## src/rtl/wave_uart_packer_if.sv

```systemverilog
// Byte-stream and buffer-read bundle between the packer and its neighbours.
// master = packer side: drives rd_addr and tx byte, samples rd_data and tx_ready.
interface wave_uart_packer_if #(
    parameter int SAMPLE_W = 14,
    parameter int ADDR_W   = 10
);
    logic [ADDR_W-1:0]   rd_addr;
    logic [SAMPLE_W-1:0] rd_data;
    logic [7:0]          tx_data;
    logic                tx_valid;
    logic                tx_ready;

    modport master (
        output rd_addr,
        input  rd_data,
        output tx_data,
        output tx_valid,
        input  tx_ready
    );

    modport slave (
        input  rd_addr,
        output rd_data,
        input  tx_data,
        input  tx_valid,
        output tx_ready
    );
endinterface

```

## src/rtl/wave_uart_packer.sv

```systemverilog
// Frames one acquisition as AA 55 wn_hi wn_lo {s_hi s_lo}*N xor_cksum onto a byte stream.
// Latency: first byte valid 1 cycle after start; 4 cycles per sample at full rate.
// Backpressure: tx_data/tx_valid hold while tx_ready is low; start ignored while busy.
module wave_uart_packer #(
    parameter int N_SAMPLES = 1000,
    parameter int SAMPLE_W  = 14,
    parameter int ADDR_W    = 10
) (
    input  logic                clk_50,
    input  logic                reset_n,
    input  logic                start,
    input  logic [15:0]         wave_number,
    wave_uart_packer_if.master  bus,
    output logic                busy,
    output logic                done
);

    typedef enum logic [3:0] {
        IDLE, SYNC0, SYNC1, WN_HI, WN_LO, FETCH, LATCH, S_HI, S_LO, CKSUM, FIN
    } state_t;

    localparam logic [ADDR_W-1:0] LAST_K = ADDR_W'(N_SAMPLES - 1);

    state_t            state;
    logic [15:0]       wn_q;
    logic [7:0]        cksum;
    logic [7:0]        sample_lo;
    logic [ADDR_W-1:0] k;
    logic              accept;
    logic [15:0]       rd_ext;

    assign accept = bus.tx_valid && bus.tx_ready;
    assign rd_ext = 16'(bus.rd_data);

    always_ff @(posedge clk_50 or negedge reset_n) begin
        if (!reset_n) begin
            state        <= IDLE;
            wn_q         <= '0;
            cksum        <= '0;
            sample_lo    <= '0;
            k            <= '0;
            bus.rd_addr  <= '0;
            bus.tx_data  <= '0;
            bus.tx_valid <= 1'b0;
            busy         <= 1'b0;
            done         <= 1'b0;
        end else begin
            case (state)
                IDLE: begin
                    if (start) begin
                        wn_q         <= wave_number;
                        cksum        <= '0;
                        k            <= '0;
                        busy         <= 1'b1;
                        bus.tx_valid <= 1'b1;
                        bus.tx_data  <= 8'hAA;
                        state        <= SYNC0;
                    end
                end
                SYNC0: begin
                    if (accept) begin
                        bus.tx_data <= 8'h55;
                        state       <= SYNC1;
                    end
                end
                SYNC1: begin
                    if (accept) begin
                        bus.tx_data <= wn_q[15:8];
                        state       <= WN_HI;
                    end
                end
                WN_HI: begin
                    if (accept) begin
                        cksum       <= cksum ^ bus.tx_data;
                        bus.tx_data <= wn_q[7:0];
                        state       <= WN_LO;
                    end
                end
                WN_LO: begin
                    if (accept) begin
                        cksum        <= cksum ^ bus.tx_data;
                        bus.tx_valid <= 1'b0;
                        bus.rd_addr  <= k;
                        state        <= FETCH;
                    end
                end
                FETCH: begin
                    state <= LATCH;
                end
                LATCH: begin
                    // Buffer data for rd_addr is valid now; high byte goes out directly.
                    sample_lo    <= rd_ext[7:0];
                    bus.tx_data  <= rd_ext[15:8];
                    bus.tx_valid <= 1'b1;
                    state        <= S_HI;
                end
                S_HI: begin
                    if (accept) begin
                        cksum       <= cksum ^ bus.tx_data;
                        bus.tx_data <= sample_lo;
                        state       <= S_LO;
                    end
                end
                S_LO: begin
                    if (accept) begin
                        cksum <= cksum ^ bus.tx_data;
                        if (k == LAST_K) begin
                            bus.tx_data <= cksum ^ bus.tx_data;
                            state       <= CKSUM;
                        end else begin
                            k            <= k + ADDR_W'(1);
                            bus.rd_addr  <= k + ADDR_W'(1);
                            bus.tx_valid <= 1'b0;
                            state        <= FETCH;
                        end
                    end
                end
                CKSUM: begin
                    if (accept) begin
                        bus.tx_valid <= 1'b0;
                        done         <= 1'b1;
                        state        <= FIN;
                    end
                end
                FIN: begin
                    done  <= 1'b0;
                    busy  <= 1'b0;
                    state <= IDLE;
                end
                default: begin
                    state <= IDLE;
                end
            endcase
        end
    end

endmodule

```

## src/flat_wrapper.sv

```systemverilog
// flat-port wrapper written by rule: the top's interface ports become plain ports
module wave_uart_packer_flat 
#(
    parameter int N_SAMPLES = 1000,
    parameter int SAMPLE_W  = 14,
    parameter int ADDR_W    = 10
)
  (clk_50, reset_n, start, wave_number, busy, done, bus_rd_addr, bus_rd_data, bus_tx_data, bus_tx_valid, bus_tx_ready);
  wave_uart_packer_if #(.SAMPLE_W(SAMPLE_W), .ADDR_W(ADDR_W)) bus_i ();
  input  logic clk_50;
  input  logic reset_n;
  input  logic start;
  input  logic [15:0] wave_number;
  output logic busy;
  output logic done;
  output wire logic [$bits(bus_i.rd_addr)-1:0] bus_rd_addr;
  input wire logic [$bits(bus_i.rd_data)-1:0] bus_rd_data;
  output wire logic [$bits(bus_i.tx_data)-1:0] bus_tx_data;
  output wire logic [$bits(bus_i.tx_valid)-1:0] bus_tx_valid;
  input wire logic [$bits(bus_i.tx_ready)-1:0] bus_tx_ready;
  assign bus_rd_addr = bus_i.rd_addr;
  assign bus_i.rd_data = bus_rd_data;
  assign bus_tx_data = bus_i.tx_data;
  assign bus_tx_valid = bus_i.tx_valid;
  assign bus_i.tx_ready = bus_tx_ready;
  wave_uart_packer #(.N_SAMPLES(N_SAMPLES), .SAMPLE_W(SAMPLE_W), .ADDR_W(ADDR_W)) u_core (.clk_50(clk_50), .reset_n(reset_n), .start(start), .wave_number(wave_number), .bus(bus_i), .busy(busy), .done(done));
endmodule
```

## config.mk

```make
export PLATFORM = asap7
export DESIGN_NAME = wave_uart_packer_flat
export DESIGN_NICKNAME = d
export VERILOG_FILES = /design/src/rtl/wave_uart_packer_if.sv /design/src/rtl/wave_uart_packer.sv /design/src/flat_wrapper.sv
export SDC_FILE = /design/constraint.sdc
export NUM_CORES = 1
export LEC_CHECK = 0
export ABC_AREA = 0
export BUFFER_PORTS_ARGS = -buffer_cell BUFx4_ASAP7_75t_R
export CAP_MARGIN = 10
export CORE_MARGIN = 3
export CORE_UTILIZATION = 55
export CORNER = TC
export DETAILED_ROUTE_END_ITERATION = 16
export PLACE_DENSITY_LB_ADDON = 0.3
export SYNTH_ARGS = -nofsm -noshare
export SYNTH_HDL_FRONTEND = slang
export SYNTH_SLANG_ARGS = --single-unit
```

## constraint.sdc

```tcl
# times in ps, capacitances in fF
create_clock -name clk_50 -period 840 [get_ports clk_50]
set_input_delay 168 -clock clk_50 [delete_from_list [all_inputs] [get_ports clk_50]]
set_output_delay 168 -clock clk_50 [all_outputs]
set_load 2 [all_outputs]
```

## Word level (Yosys, flattened, before mapping)

Cells that the tools add are included.
W data, S select, Z words.

| word-level totals | value |
|---|---|
| register bits after elaboration | 67 |
| input port bits | 34 |
| output and inout bits | 21 |
| logic and storage cells | 90 |

| cells by class | value |
|---|---|
| add/sub/neg operators | 1 |
| equal/unequal tests | 23 |
| mux-type cells | 35 |
| bitwise logic cells | 1 |
| reductions and logical operators | 20 |

Operator list:

| cell | count |
|---|---|
| $mux W8 | 9 |
| $pmux W8 S7 | 1 |
| $mux W10 | 4 |
| $pmux W10 S2 | 2 |
| $pmux W4 S10 | 1 |
| $mux W4 | 9 |
| $ne A2 B1 Y1 const B | 10 |
| $eq A4 B3 Y1 const B | 4 |
| $pmux W8 S2 | 1 |
| $reduce_and A8 Y1 | 2 |
| $eq A4 B4 Y1 const B | 3 |
| $add A10 B1 Y10 const B | 1 |
| $eq A10 B10 Y1 const B | 1 |
| $reduce_bool A2 Y1 | 5 |
| $eq A4 B2 Y1 const B | 2 |
| $reduce_and A4 Y1 | 2 |
| $xor A8 B8 Y8 | 1 |
| $reduce_bool A7 Y1 | 1 |
| $reduce_and A2 Y1 | 3 |
| $mux W1 | 5 |
| $reduce_and A5 Y1 | 1 |
| $eq A4 B1 Y1 const B | 1 |
| $logic_not A4 Y1 | 1 |
| $ne A2 B2 Y1 const B | 2 |
| other kinds (7) | 8 |

## Logic depth before layout (Yosys ltp)

Gate-level depths: netlist (run 1).

| logic depth | value |
|---|---|
| depth after elaboration | 4 |
| mapped depth | 8 |
| mapped depth without buffers | 5 |

## Least setup slack after synthesis (run 1)

Ideal clock, no wire load.

| timing path | value |
|---|---|
| kind | input to register |
| start point | in bus_tx_ready |
| end point | reg u_core.bus.tx_data[1] (netlist name) |
| library setup time | 19.1 ps |
| arrival time | 325.5 ps |
| required time | 820.9 ps |
| path slack | 495.4 ps |
| stages | 6 |
| path buffers | 1 |
| path through | INVx1 -> OA21x2 -> AOI221x1 -> BUFx3 -> NAND3x2 -> OA31x2 |

| on the way | value |
|---|---|
| word-level cells in the longest chain between the ends | 3 |
| elaborated cells on any way between the ends | 7 |
| those cells by class | eq/ne: 5; reduce/logical: 2 |

RTL lines:

| item | line | source |
|---|---|---|
| start, declared | flat_wrapper.sv:20 | `input wire logic [$bits(bus_i.tx_ready)-1:0] bus_tx_ready;` |
| $logic_and A1 B1 Y1 (*) | wave_uart_packer.sv:32 | `assign accept = bus.tx_valid && bus.tx_ready;` |
| $ne A2 B1 Y1 (no source line) | -- |  |
| $reduce_and A8 Y1 (no source line) (*) | -- |  |

Every way passes the cells marked *; elsewhere a longest branch is shown, timed or not.
A chain may end at the register's enable or synchronous reset.

## Worst setup path after layout (run 1)

| timing path | value |
|---|---|
| start point | reg u_core.state[3] |
| end point | reg u_core.bus.tx_data[3] (netlist name) |

| on the way | value |
|---|---|
| word-level cells in the longest chain between the ends | 3 |
| elaborated cells on any way between the ends | 17 |
| those cells by class | eq/ne: 13; mux: 1; reduce/logical: 3 |

RTL lines:

| item | line | source |
|---|---|---|
| start, declared | wave_uart_packer.sv:24 | `state_t state;` |
| start signal, assigned | wave_uart_packer.sv:37 | `state <= IDLE;` |
| start signal, assigned | wave_uart_packer.sv:57 | `state <= SYNC0;` |
| start signal, assigned | wave_uart_packer.sv:63 | `state <= SYNC1;` |
| $eq A4 B3 Y1, or another cell as far along | wave_uart_packer.sv:48 | `case (state)` |
| $reduce_bool A7 Y1 (no source line), or another cell as far along | -- |  |
| $reduce_and A8 Y1 (no source line) | -- |  |

Parallel ways exist; a longest one is shown, timed or not.

==> results by group, run 1 <==
Final layout
  • Total inserted antenna cells: 0
  • Count of placed standard cells in the final layout, fillers left out: 622
  • Flip-flop and latch area: 25.4 um2
  • Synth-to-Final Area Change: 16.1%
  • Fillers: 542
  • Net count, final: 575
  • Share of post-route cells with drive strength above 1: 0.306
  • Multi-input gate area: 32.6 um2

Synthesis
  • Cell types with the highest counts after synthesis: DFFASRHQNx1_ASAP7_75t_R, AO21x1_ASAP7_75t_R, INVx1_ASAP7_75t_R
  • Proportion of register bits with asynchronous set or reset after synthesis: 1.00
  • Post-synthesis instance total: 440
  • Synthesis-stage register bit count: 67
  • Main synth FF type: DFFASRHQNx1_ASAP7_75t_R
  • Biggest area consumer among synthesized cells: DFFASRHQNx1_ASAP7_75t_R
  • Dominant cell by count in the synthesized netlist: DFFASRHQNx1_ASAP7_75t_R
  • Synthesis Warnings: 1
  • Share of the synthesized area in the top cell type: 0.406
  • Top cells by area, synth: DFFASRHQNx1_ASAP7_75t_R, AO21x1_ASAP7_75t_R, NOR2x1_ASAP7_75t_R
  • Sequential fraction of the synthesis area: 0.406
  • Post-synthesis average cell area: 0.142 um2
  • Number of library cell types mapped by synthesis: 39
  • Netlist area before placement: 62.6 um2

STA
  • Peak Freq: 1770 MHz
  • Final worst-path cycle share: 0.672
  • RSZ-0062 raised after global routing: no
  • Post-layout min period: 564 ps
  • Clock skew after layout: 4.20 ps
  • Sum Neg Setup Slack: 0 ps
  • # setup viols final: 0
  • Headroom to the max-slew limit: 0.379
  • Final Hold Violating Endpoints: 0
  • Number of pins with negative max-slew slack in the final report: 0
  • Transition at the pin with the smallest max-transition slack: 199 ps

Power
  • Internal power of the cells: 342 uW
  • NetSw: 227 uW
  • Combinational group share of total power: 0.531
  • Switching power share of the total: 0.399
  • Fraction of power consumed by the clock network: 0.132
  • Power per unit of standard cell area: 7840 nW/um2
  • P_leak: 51.0 nW
  • Largest voltage drop on the vdd net: 3680 uV
  • Share of power burned in registers: 0.336
  • Total power draw: 569 uW

Hold path
  • Depth of the worst hold-timing path: 1
  • Worst min-delay path class: flip-flop to flip-flop
  • Worst Min Path Start: u_core.bus.rd_addr[4]
  • WHS Endpoint: u_core.bus.rd_addr[4]

Placed design
  • Quantity of I/O buffers inserted on ports: 54
  • Estimated wirelength of the detail-placed design: 970 um
  • RD Place Congestion: 0.525
  • Post-placement cell count: 606

Route
  • Sum of routed wire length over all layers: 1.27 mm
  • Routed wl M4: 170 um
  • M3 routed WL: 555 um
  • Number of DRC markers in iteration 0: 112
  • Pre-Repair DR Iteration Count: 3
  • Detailed-route wire length per cell: 2.04 um
  • Number of antenna-violating nets in the routed design: 0
  • Number of design rule violations left after detail routing: 0
  • Detailed-routing wirelength on M2: 459 um
  • Via density per instance: 7.04
  • Total number of vias: 4381
  • Uppermost metal layer occupied by signal nets: M5

Clocking
  • Number of cells upsized or downsized after cts: 0
  • Number of buffers inserted to repair setup after CTS: 0
  • Number of levels the H-tree was split into: 3
  • Number of buffers on the longest clock path: 2
  • Library cell used as clock root buffer: BUFx4_ASAP7_75t_R
  • Count of hold-fix buffers inserted at cts: 0
  • Clock-pin transition on the worst setup and hold timing paths: 22 ps
  • Clock tree from TritonCTS: built
  • Number of clock sinks: 67
  • Latest clock arrival within the worst-skew pair: 63 ps
  • Inserted Clock Buffers: 9

Global route
  • Via count of the first global-routing pass: 3919
  • Global-route wire length before repair: 1.97 mm
  • Global-route congestion overflow total: 0
  • Pin count of the biggest net entering global routing: 68
  • GR Util All Layers: 0.0542

Run
  • Max-cap check violation count: 0

Critical path
  • Start-to-end type of the worst setup path: flip-flop to flip-flop
  • Endpoint class of the critical path: flip-flop
  • Minimum setup slack among reg-to-reg paths: 276 ps
  • Register-to-Register Path Depth: 5
  • Crit-path max FO: 22
  • Data required time of the critical path: 885 ps
  • Reg-to-Reg Start: u_core.state[3]
  • End of the worst register-to-register path: u_core.bus.tx_data[3]
  • Element type at the critical path start: flip-flop
  • Crit path arrival time: 609 ps

Floorplan
  • Placeable core region: 109 um2
  • Vertical extent of the die: 16.7 um
  • Die ar.: 278 um2
  • Boundary Pins: 55
  • Initial core utilization: 0.573
  • Die W: 16.7 um
  • Number of placement rows: 38

Run status
  • Run status: finished clean
-- placed cells by master (no fill, tap or decap), drive strengths merged, types with 6 or more instances in the layout --
master      n
AND2       18
AND3       13
AO21       47
AO221       8
AO31        8
AO32        6
BUF        68
DFFASRHQN  67
INV        48
NAND2      26
NOR2       41
OA21       24
OA211       6
OAI21      14
OAI22       7
OR2         8
OR3        14
OR4         8
TIEHI      67
XNOR2       8
XOR2        8
-- power by group through the flow --
stage / registers (mW) / logic [mW] / clock network [mW]
finish: 0.191 / 0.303 / 0.0754
global route: 0.195 / 0.318 / 0.0794
CTS: 0.191 / 0.304 / 0.0761
detailed placement: 0.194 / 0.303 / 0
global placement: 0.193 / 0.299 / 0
floorplan: 0.174 / 0.277 / 0
-- kinds of logic after synthesis --
group,count (synthesis),synth area share
AOI/OAI and AO/OA,141,0.273
buffers and inverters,76,0.0725
adders and majority gates,1,0.00210
DFF,67,0.406
and+or+nand+nor,138,0.205
xor gates and xnor gates,16,0.0410
other,1,0.000699
-- critical path, cell delays in order, from the launching register on --
cell and delay [ps]:
DFFASRHQNx1_ASAP7_75t_R 128, INVx1_ASAP7_75t_R 70, AND3x1_ASAP7_75t_R 101, AOI221x1_ASAP7_75t_R 123, NAND3x2_ASAP7_75t_R 73, OA31x2_ASAP7_75t_R 45
-- through the flow --
| stage | util | hold WS (ps) | cell area (um2) | worst slack, ps |
|---|---|---|---|---|
| final | 0.666 | 58.7 | 72.7 | 276 |
| after global routing | 0.666 | 61.7 | 72.7 | 258 |
| after CTS | 0.666 | 58.4 | 72.7 | 284 |
| after detailed placement | 0.647 | 58.0 | 70.7 | 287 |
| after global placement | 0.647 | 58.7 | 70.7 | 304 |
| after floorplan | - | 56.1 | 65.4 | 495 |
-- worst max-delay path by stage --
stage,endpoint,slack (ps),startpoint,depth (start not counted)
after detailed placement,u_core.bus.tx_data[3],287,u_core.state[3],5
final,u_core.bus.tx_data[3],276,u_core.state[3],5
after global placement,u_core.bus.tx_data[3],304,u_core.state[3],5
after floorplan,u_core.bus.tx_data[1],495,bus_tx_ready,6
after CTS,u_core.bus.tx_data[3],284,u_core.state[3],5
after global routing,u_core.bus.tx_data[3],258,u_core.state[3],5
-- per-layer routing --
layer | vias to the layer above | track usage
M3 | 285 | 0.0920
M6 | 0 | 0
M4 | 51 | 0.0242
M1 | 1652 | -
M2 | 2393 | 0.123
M7 | - | 0
M5 | 0 | 0.0285
-- state kept, by name, indices dropped and copies added, names as in the netlist --
signal / count
u_core.done: 1
u_core.state: 4
u_core.wn_q: 16
u_core.bus.rd_addr: 10
u_core.k: 10
u_core.bus.tx_data: 8
u_core.bus.tx_valid: 1
u_core.sample_lo: 8
u_core.cksum: 8
u_core.busy: 1
-- cell type report --
class,instances,area share
tap,76,0.0305
inverter,46,0.0277
sequential,67,0.350
multi-input combinational,296,0.448
clock inverter,2,0.00221
tie,67,0.0403
timing repair buffer,54,0.0758
clock buffer,14,0.0255
Power figures use the tool's default switching activity.
==> inputs of run 2 (changes only) <==
- clock period: 840 -> 590 ps (I/O delays scaled with it)
==> results by group, run 2 (synthesized netlist as in run 1, its figures left out) <==
Critical path
  • Critical-path cell list: AND3x1, AOI221x1, NAND3x2, OA31x2 (was INVx1, AND3x1, AOI221x1, NAND3x2, OA31x2)
  • Crit-path max FO: 23 (was 22)
  • Worst stage delay on the critical path: 135 ps (was 128 ps)
  • Data required time of the critical path: 634 ps (was 885 ps)
  • Start-to-end type of the worst setup path: flip-flop to flip-flop (unchanged)
  • Critical-path top delay cell: DFFASRHQNx1_ASAP7_75t_R (unchanged)
  • Crit path arrival time: 551 ps (was 609 ps)
  • CP delay by family, top: simple AND/OR/NAND/NOR gates (unchanged)
  • Endpoint class of the critical path: flip-flop (unchanged)
  • Number of buffer and inverter instances along the worst setup path: 0 (was 1)
  • Element type at the critical path start: flip-flop (unchanged)

Final layout
  • Largest registers: u_core.wn_q: 16 flops, u_core.bus.rd_addr: 10 flops, u_core.k: 10 flops (unchanged)
  • Net count, final: 577 (was 575)
  • Share of post-route cells with drive strength above 1: 0.308 (was 0.306)
  • Synth-to-Final Area Change: 16.2% (was 16.1%)
  • Total inserted antenna cells: 0 (unchanged)
  • Flip-flop count of the largest register after layout: 16 (unchanged)
  • Biggest register: u_core.wn_q (unchanged)
  • Leading cell types in the layout, fill and taps excluded: DFFASRHQNx1_ASAP7_75t_R, TIEHIx1_ASAP7_75t_R, BUFx4_ASAP7_75t_R, AO21x1_ASAP7_75t_R, INVx1_ASAP7_75t_R (unchanged)

Floorplan
  • Die ar.: 278 um2 (unchanged)
  • Boundary Pins: 55 (unchanged)
  • Vertical extent of the die: 16.7 um (unchanged)
  • Placeable core region: 109 um2 (unchanged)
  • Die W: 16.7 um (unchanged)
  • Initial core utilization: 0.573 (unchanged)
  • Number of placement rows: 38 (unchanged)

Clocking
  • Library cell used as clock root buffer: BUFx4_ASAP7_75t_R (unchanged)
  • Clock tree from TritonCTS: built (unchanged)
  • Inserted Clock Buffers: 9 (unchanged)
  • Number of cells upsized or downsized after cts: 0 (unchanged)
  • Number of buffers inserted to repair setup after CTS: 0 (unchanged)
  • Count of hold-fix buffers inserted at cts: 0 (unchanged)
  • Number of clock sinks: 67 (unchanged)
  • Latest clock arrival within the worst-skew pair: 63 ps (about the same)
  • Number of levels the H-tree was split into: 3 (unchanged)
  • Clock-pin transition on the worst setup and hold timing paths: 22 ps (about the same)
  • Number of buffers on the longest clock path: 2 (unchanged)

Power
  • Combinational group share of total power: 0.555 (was 0.531)
  • Switching power share of the total: 0.404 (was 0.399)
  • Fraction of power consumed by the clock network: 0.125 (was 0.132)
  • NetSw: 327 uW (was 227 uW)
  • Share of power burned in registers: 0.321 (was 0.336)
  • Largest voltage drop on the vdd net: 4880 uV (was 3680 uV)
  • P_leak: 50.9 nW (was 51.0 nW)
  • Power per unit of standard cell area: 11100 nW/um2 (was 7840 nW/um2)
  • Internal power of the cells: 482 uW (was 342 uW)

Route
  • Pre-Repair DR Iteration Count: 4 (was 3)
  • Detailed-routing wirelength on M2: 476 um (was 459 um)
  • Total number of vias: 4419 (was 4381)
  • Sum of routed wire length over all layers: 1.32 mm (was 1.27 mm)
  • Number of DRC markers in iteration 0: 127 (was 112)
  • Number of antenna-violating nets in the routed design: 0 (unchanged)
  • Routed wl M4: 176 um (was 170 um)
  • Uppermost metal layer occupied by signal nets: M5 (unchanged)
  • Via density per instance: 7.08 (was 7.04)
  • Detailed-route wire length per cell: 2.11 um (was 2.04 um)
  • Number of design rule violations left after detail routing: 0 (unchanged)
  • M3 routed WL: 591 um (was 555 um)

Global route
  • Global-route congestion overflow total: 0 (unchanged)
  • Via count of the first global-routing pass: 4061 (was 3919)
  • GR Util All Layers: 0.0571 (was 0.0542)
  • Pin count of the biggest net entering global routing: 68 (unchanged)
  • Global-route wire length before repair: 2.08 mm (was 1.97 mm)

Run
  • Max-cap check violation count: 0 (unchanged)

Hold path
  • Worst min-delay path class: flip-flop to flip-flop (unchanged)

Placed design
  • Quantity of I/O buffers inserted on ports: 54 (unchanged)
  • RD Place Congestion: 0.545 (was 0.525)
  • Estimated wirelength of the detail-placed design: 1.00 mm (was 970 um)

STA
  • Peak Freq: 1970 MHz (was 1770 MHz)
  • Post-layout min period: 507 ps (was 564 ps)
  • Final worst hold slack: 58.1 ps (was 58.7 ps)
  • Sum Neg Setup Slack: 0 ps (unchanged)
  • Number of pins with negative max-slew slack in the final report: 0 (unchanged)
  • Final Hold Violating Endpoints: 0 (unchanged)
  • Final worst-path cycle share: 0.859 (was 0.672)
  • Headroom to the max-slew limit: 0.411 (was 0.379)
  • Clock skew after layout: 3.84 ps (was 4.20 ps)
  • Transition at the pin with the smallest max-transition slack: 189 ps (was 199 ps)
  • RSZ-0062 raised after global routing: no (unchanged)
  • # setup viols final: 0 (unchanged)

Run status
  • Run status: finished clean (unchanged)
-- run 2: changes by cell type in the layout (fill, tap and decap cells not counted), sizes merged --
cell and delta:
BUF +2
-- run 2: path summary, 6_finish.rpt --
check                                       from                    end  slack, ps  cells after the start
min reg2reg                u_core.bus.rd_addr[4]  u_core.bus.rd_addr[4]         58                      1
min in group asynchronous                reset_n  u_core.bus.rd_addr[6]         74                      1
min                        u_core.bus.rd_addr[4]  u_core.bus.rd_addr[4]         58                      1
max in group asynchronous                reset_n        u_core.cksum[4]        457                      1
max reg2reg                      u_core.state[2]  u_core.bus.tx_data[5]         83                      4
max                              u_core.state[2]  u_core.bus.tx_data[5]         83                      4
-- run 2: power by group through the flow --
| stage | clock [mW] | combinational, mW | sequential (mW) |
|---|---|---|---|
| after floorplan | 0 | 0.395 | 0.248 |
| after global placement | 0 | 0.442 | 0.262 |
| after detailed placement | 0 | 0.449 | 0.263 |
| after CTS | 0.102 | 0.450 | 0.259 |
| after global routing | 0.107 | 0.471 | 0.264 |
| final | 0.101 | 0.449 | 0.260 |
-- run 2: worst reg2reg max path, stage delays in order, from the launching register on --
cell and delay, ps:
DFFASRHQNx1_ASAP7_75t_R 135, AND3x1_ASAP7_75t_R 108, AOI221x1_ASAP7_75t_R 125, NAND3x2_ASAP7_75t_R 75, OA31x2_ASAP7_75t_R 46
-- run 2: cell type report --
type / instances / area [um2]
Clock buffer: 14 / 1.68
Clock inverter: 2 / 0.175
Fill cell: 590 / 36.5
Inverter: 46 / 2.01
Multi-Input combinational cell: 296 / 32.6
Sequential cell: 67 / 25.4
Tap cell: 76 / 2.22
Tie cell: 67 / 2.93
Timing Repair Buffer: 56 / 5.69
-- run 2: metrics by stage --
step,setup slack [ps],cells,utilization,total power [mW],area (um2)
floorplan,293,506,-,0.643,65.4
global placement,106,608,0.649,0.704,70.8
detailed placement,92.9,608,0.649,0.712,70.8
CTS,90.3,624,0.666,0.812,72.7
global route,72.0,624,0.666,0.841,72.7
finish,83.1,624,0.666,0.810,72.7
-- run 2: per-layer routing --
metal  GRT usage  up-vias
M5        0.0268        0
M2         0.127     2434
M3         0.102      287
M4        0.0247       42
M1             -     1656
M6             0        0
M7             0        -
==> inputs of run 3 (changes only) <==
- CTS_BUF_LIST: default -> BUFx4_ASAP7_75t_R BUFx8_ASAP7_75t_R
==> results by group, run 3 (synthesized netlist as in run 1, its figures left out) <==
Run status
  • Run status: finished clean (unchanged)

Floorplan
  • Die W: 16.7 um (unchanged)
  • Die ar.: 278 um2 (unchanged)
  • Placeable core region: 109 um2 (unchanged)
  • Boundary Pins: 55 (unchanged)
  • Number of placement rows: 38 (unchanged)
  • Vertical extent of the die: 16.7 um (unchanged)
  • Initial core utilization: 0.573 (unchanged)

Route
  • Number of design rule violations left after detail routing: 0 (unchanged)
  • Number of antenna-violating nets in the routed design: 0 (unchanged)
  • Pre-Repair DR Iteration Count: 2 (was 4)
  • Detailed-routing wirelength on M2: 470 um (was 476 um)
  • Sum of routed wire length over all layers: 1.32 mm (about the same)
  • M3 routed WL: 587 um (was 591 um)
  • Detailed-route wire length per cell: 2.12 um (was 2.11 um)
  • Routed wl M4: 189 um (was 176 um)
  • Number of DRC markers in iteration 0: 131 (was 127)
  • Uppermost metal layer occupied by signal nets: M5 (unchanged)
  • Total number of vias: 4491 (was 4419)
  • Via density per instance: 7.20 (was 7.08)

Clocking
  • Clock-pin transition on the worst setup and hold timing paths: 22 ps (about the same)
  • Latest clock arrival within the worst-skew pair: 63 ps (about the same)
  • Number of cells upsized or downsized after cts: 0 (unchanged)
  • Number of levels the H-tree was split into: 3 (unchanged)
  • Number of buffers on the longest clock path: 2 (unchanged)
  • Inserted Clock Buffers: 9 (unchanged)
  • Number of clock sinks: 67 (unchanged)
  • Clock tree from TritonCTS: built (unchanged)
  • Library cell used as clock root buffer: BUFx4_ASAP7_75t_R (unchanged)
  • Count of hold-fix buffers inserted at cts: 0 (unchanged)
  • Number of buffers inserted to repair setup after CTS: 0 (unchanged)

STA
  • # setup viols final: 0 (unchanged)
  • Sum Neg Setup Slack: 0 ps (unchanged)
  • Final worst-path cycle share: 0.858 (was 0.859)
  • Clock skew after layout: 4.42 ps (was 3.84 ps)
  • Peak Freq: 1980 MHz (was 1970 MHz)
  • RSZ-0062 raised after global routing: no (unchanged)
  • Final worst hold slack: 58.2 ps (was 58.1 ps)
  • Final Hold Violating Endpoints: 0 (unchanged)
  • Headroom to the max-slew limit: 0.420 (was 0.411)
  • Transition at the pin with the smallest max-transition slack: 185 ps (was 189 ps)
  • Number of pins with negative max-slew slack in the final report: 0 (unchanged)
  • Post-layout min period: 506 ps (was 507 ps)

Critical path
  • Register-to-Register Path Depth: 4 (unchanged)
  • Capturing element of the worst setup path: u_core.bus.tx_data[5] (unchanged)
  • Endpoint class of the critical path: flip-flop (unchanged)
  • Start-to-end type of the worst setup path: flip-flop to flip-flop (unchanged)
  • Element type at the critical path start: flip-flop (unchanged)
  • Reg-to-Reg Start: u_core.state[2] (unchanged)
  • Minimum setup slack among reg-to-reg paths: 84 ps (was 83 ps)
  • Crit path arrival time: 551 ps (about the same)
  • Crit-path max FO: 23 (unchanged)
  • Data required time of the critical path: 635 ps (was 634 ps)
  • Start point of the critical path: u_core.state[2] (unchanged)
  • End of the worst register-to-register path: u_core.bus.tx_data[5] (unchanged)

Power
  • Combinational group share of total power: 0.566 (was 0.555)
  • Fraction of power consumed by the clock network: 0.106 (was 0.125)
  • Internal power of the cells: 465 uW (was 482 uW)
  • P_leak: 50.3 nW (was 50.9 nW)
  • Power per unit of standard cell area: 11000 nW/um2 (was 11100 nW/um2)
  • NetSw: 327 uW (about the same)
  • Largest voltage drop on the vdd net: 4870 uV (was 4880 uV)
  • Total power draw: 792 uW (was 810 uW)
  • Switching power share of the total: 0.413 (was 0.404)
  • Share of power burned in registers: 0.328 (was 0.321)

Final layout
  • Leading cell types in the layout, fill and taps excluded: DFFASRHQNx1_ASAP7_75t_R, TIEHIx1_ASAP7_75t_R, BUFx4_ASAP7_75t_R, AO21x1_ASAP7_75t_R, INVx1_ASAP7_75t_R (unchanged)
  • Synth-to-Final Area Change: 15.6% (was 16.2%)
  • Total inserted antenna cells: 0 (unchanged)
  • Final design utilization: 0.662 (was 0.666)
  • Largest registers: u_core.wn_q: 16 flops, u_core.bus.rd_addr: 10 flops, u_core.k: 10 flops (unchanged)
  • Share of post-route cells with drive strength above 1: 0.308 (unchanged)
  • Net count, final: 577 (unchanged)
  • Biggest register: u_core.wn_q (unchanged)
  • Flip-flop count of the largest register after layout: 16 (unchanged)
  • Post-route cell area: 72.3 um2 (was 72.7 um2)

Placed design
  • Estimated wirelength of the detail-placed design: 1.00 mm (unchanged)
  • Dpl cell area: 70.8 um2 (unchanged)
  • Quantity of I/O buffers inserted on ports: 54 (unchanged)
  • RD Place Congestion: 0.545 (unchanged)

Hold path
  • Worst min-delay path class: flip-flop to flip-flop (unchanged)

Global route
  • Pin count of the biggest net entering global routing: 68 (unchanged)
  • Global-route congestion overflow total: 0 (unchanged)
  • Via count of the first global-routing pass: 4061 (unchanged)
  • Global-route wire length before repair: 2.07 mm (was 2.08 mm)
  • GR Util All Layers: 0.0568 (was 0.0571)

Run
  • Max-cap check violation count: 0 (unchanged)
run 3: changes by cell type in the layout (fill, tap and decap cells not counted), sizes merged:
| cell | before | now |
|---|---|---|
| INV | 48 | 51 |
| BUF | 70 | 67 |
run 3: area by class of cell:
type | count | area, um2
fill | 596 | 36.8
tie | 67 | 2.93
timing repair buffer | 56 | 5.69
inverter | 46 | 2.01
clock inverter | 5 | 0.350
clock buffer | 11 | 1.12
multi-input combinational | 296 | 32.6
tap | 76 | 2.22
sequential | 67 | 25.4
run 3: power by group through the flow:
stage,clock network (mW),logic (mW),registers [mW]
after floorplan,0,0.395,0.248
after global placement,0,0.442,0.262
after detailed placement,0,0.449,0.263
after CTS,0.0849,0.450,0.259
after global routing,0.0892,0.471,0.264
final,0.0840,0.449,0.260
run 3: how the worst min path moves through the flow:
stage,start,to,slack [ps],cells after the start
5_1_grt,u_core.bus.rd_addr[4],u_core.bus.rd_addr[4],62,1
3_5_place_dp,u_core.bus.rd_addr[4],u_core.bus.rd_addr[4],58,1
3_3_place_gp,u_core.bus.rd_addr[4],u_core.bus.rd_addr[4],58,1
2_1_floorplan,u_core.bus.rd_addr[4],u_core.bus.rd_addr[4],56,1
4_1_cts,u_core.bus.rd_addr[4],u_core.bus.rd_addr[4],58,1
6_report,u_core.bus.rd_addr[4],u_core.bus.rd_addr[4],58,1
run 3: through the flow:
stage                     cells  setup slack, ps
final                       624             84.0
after global routing        624             72.2
after CTS                   624             90.4
after detailed placement    608             92.9
after global placement      608              106
after floorplan             506              293
run 3: layer usage:
layer	GRT usage	vias to the layer above
M2	0.126	2472
M6	0	0
M4	0.0253	47
M1	-	1656
M5	0.0268	0
M7	0	-
M3	0.101	316
run 3: worst max-delay path: stages, from the launching register on:
cell and delay [ps]:
DFFASRHQNx1_ASAP7_75t_R 135, AND3x1_ASAP7_75t_R 106, AOI221x1_ASAP7_75t_R 122, NAND3x2_ASAP7_75t_R 73, OA31x2_ASAP7_75t_R 46
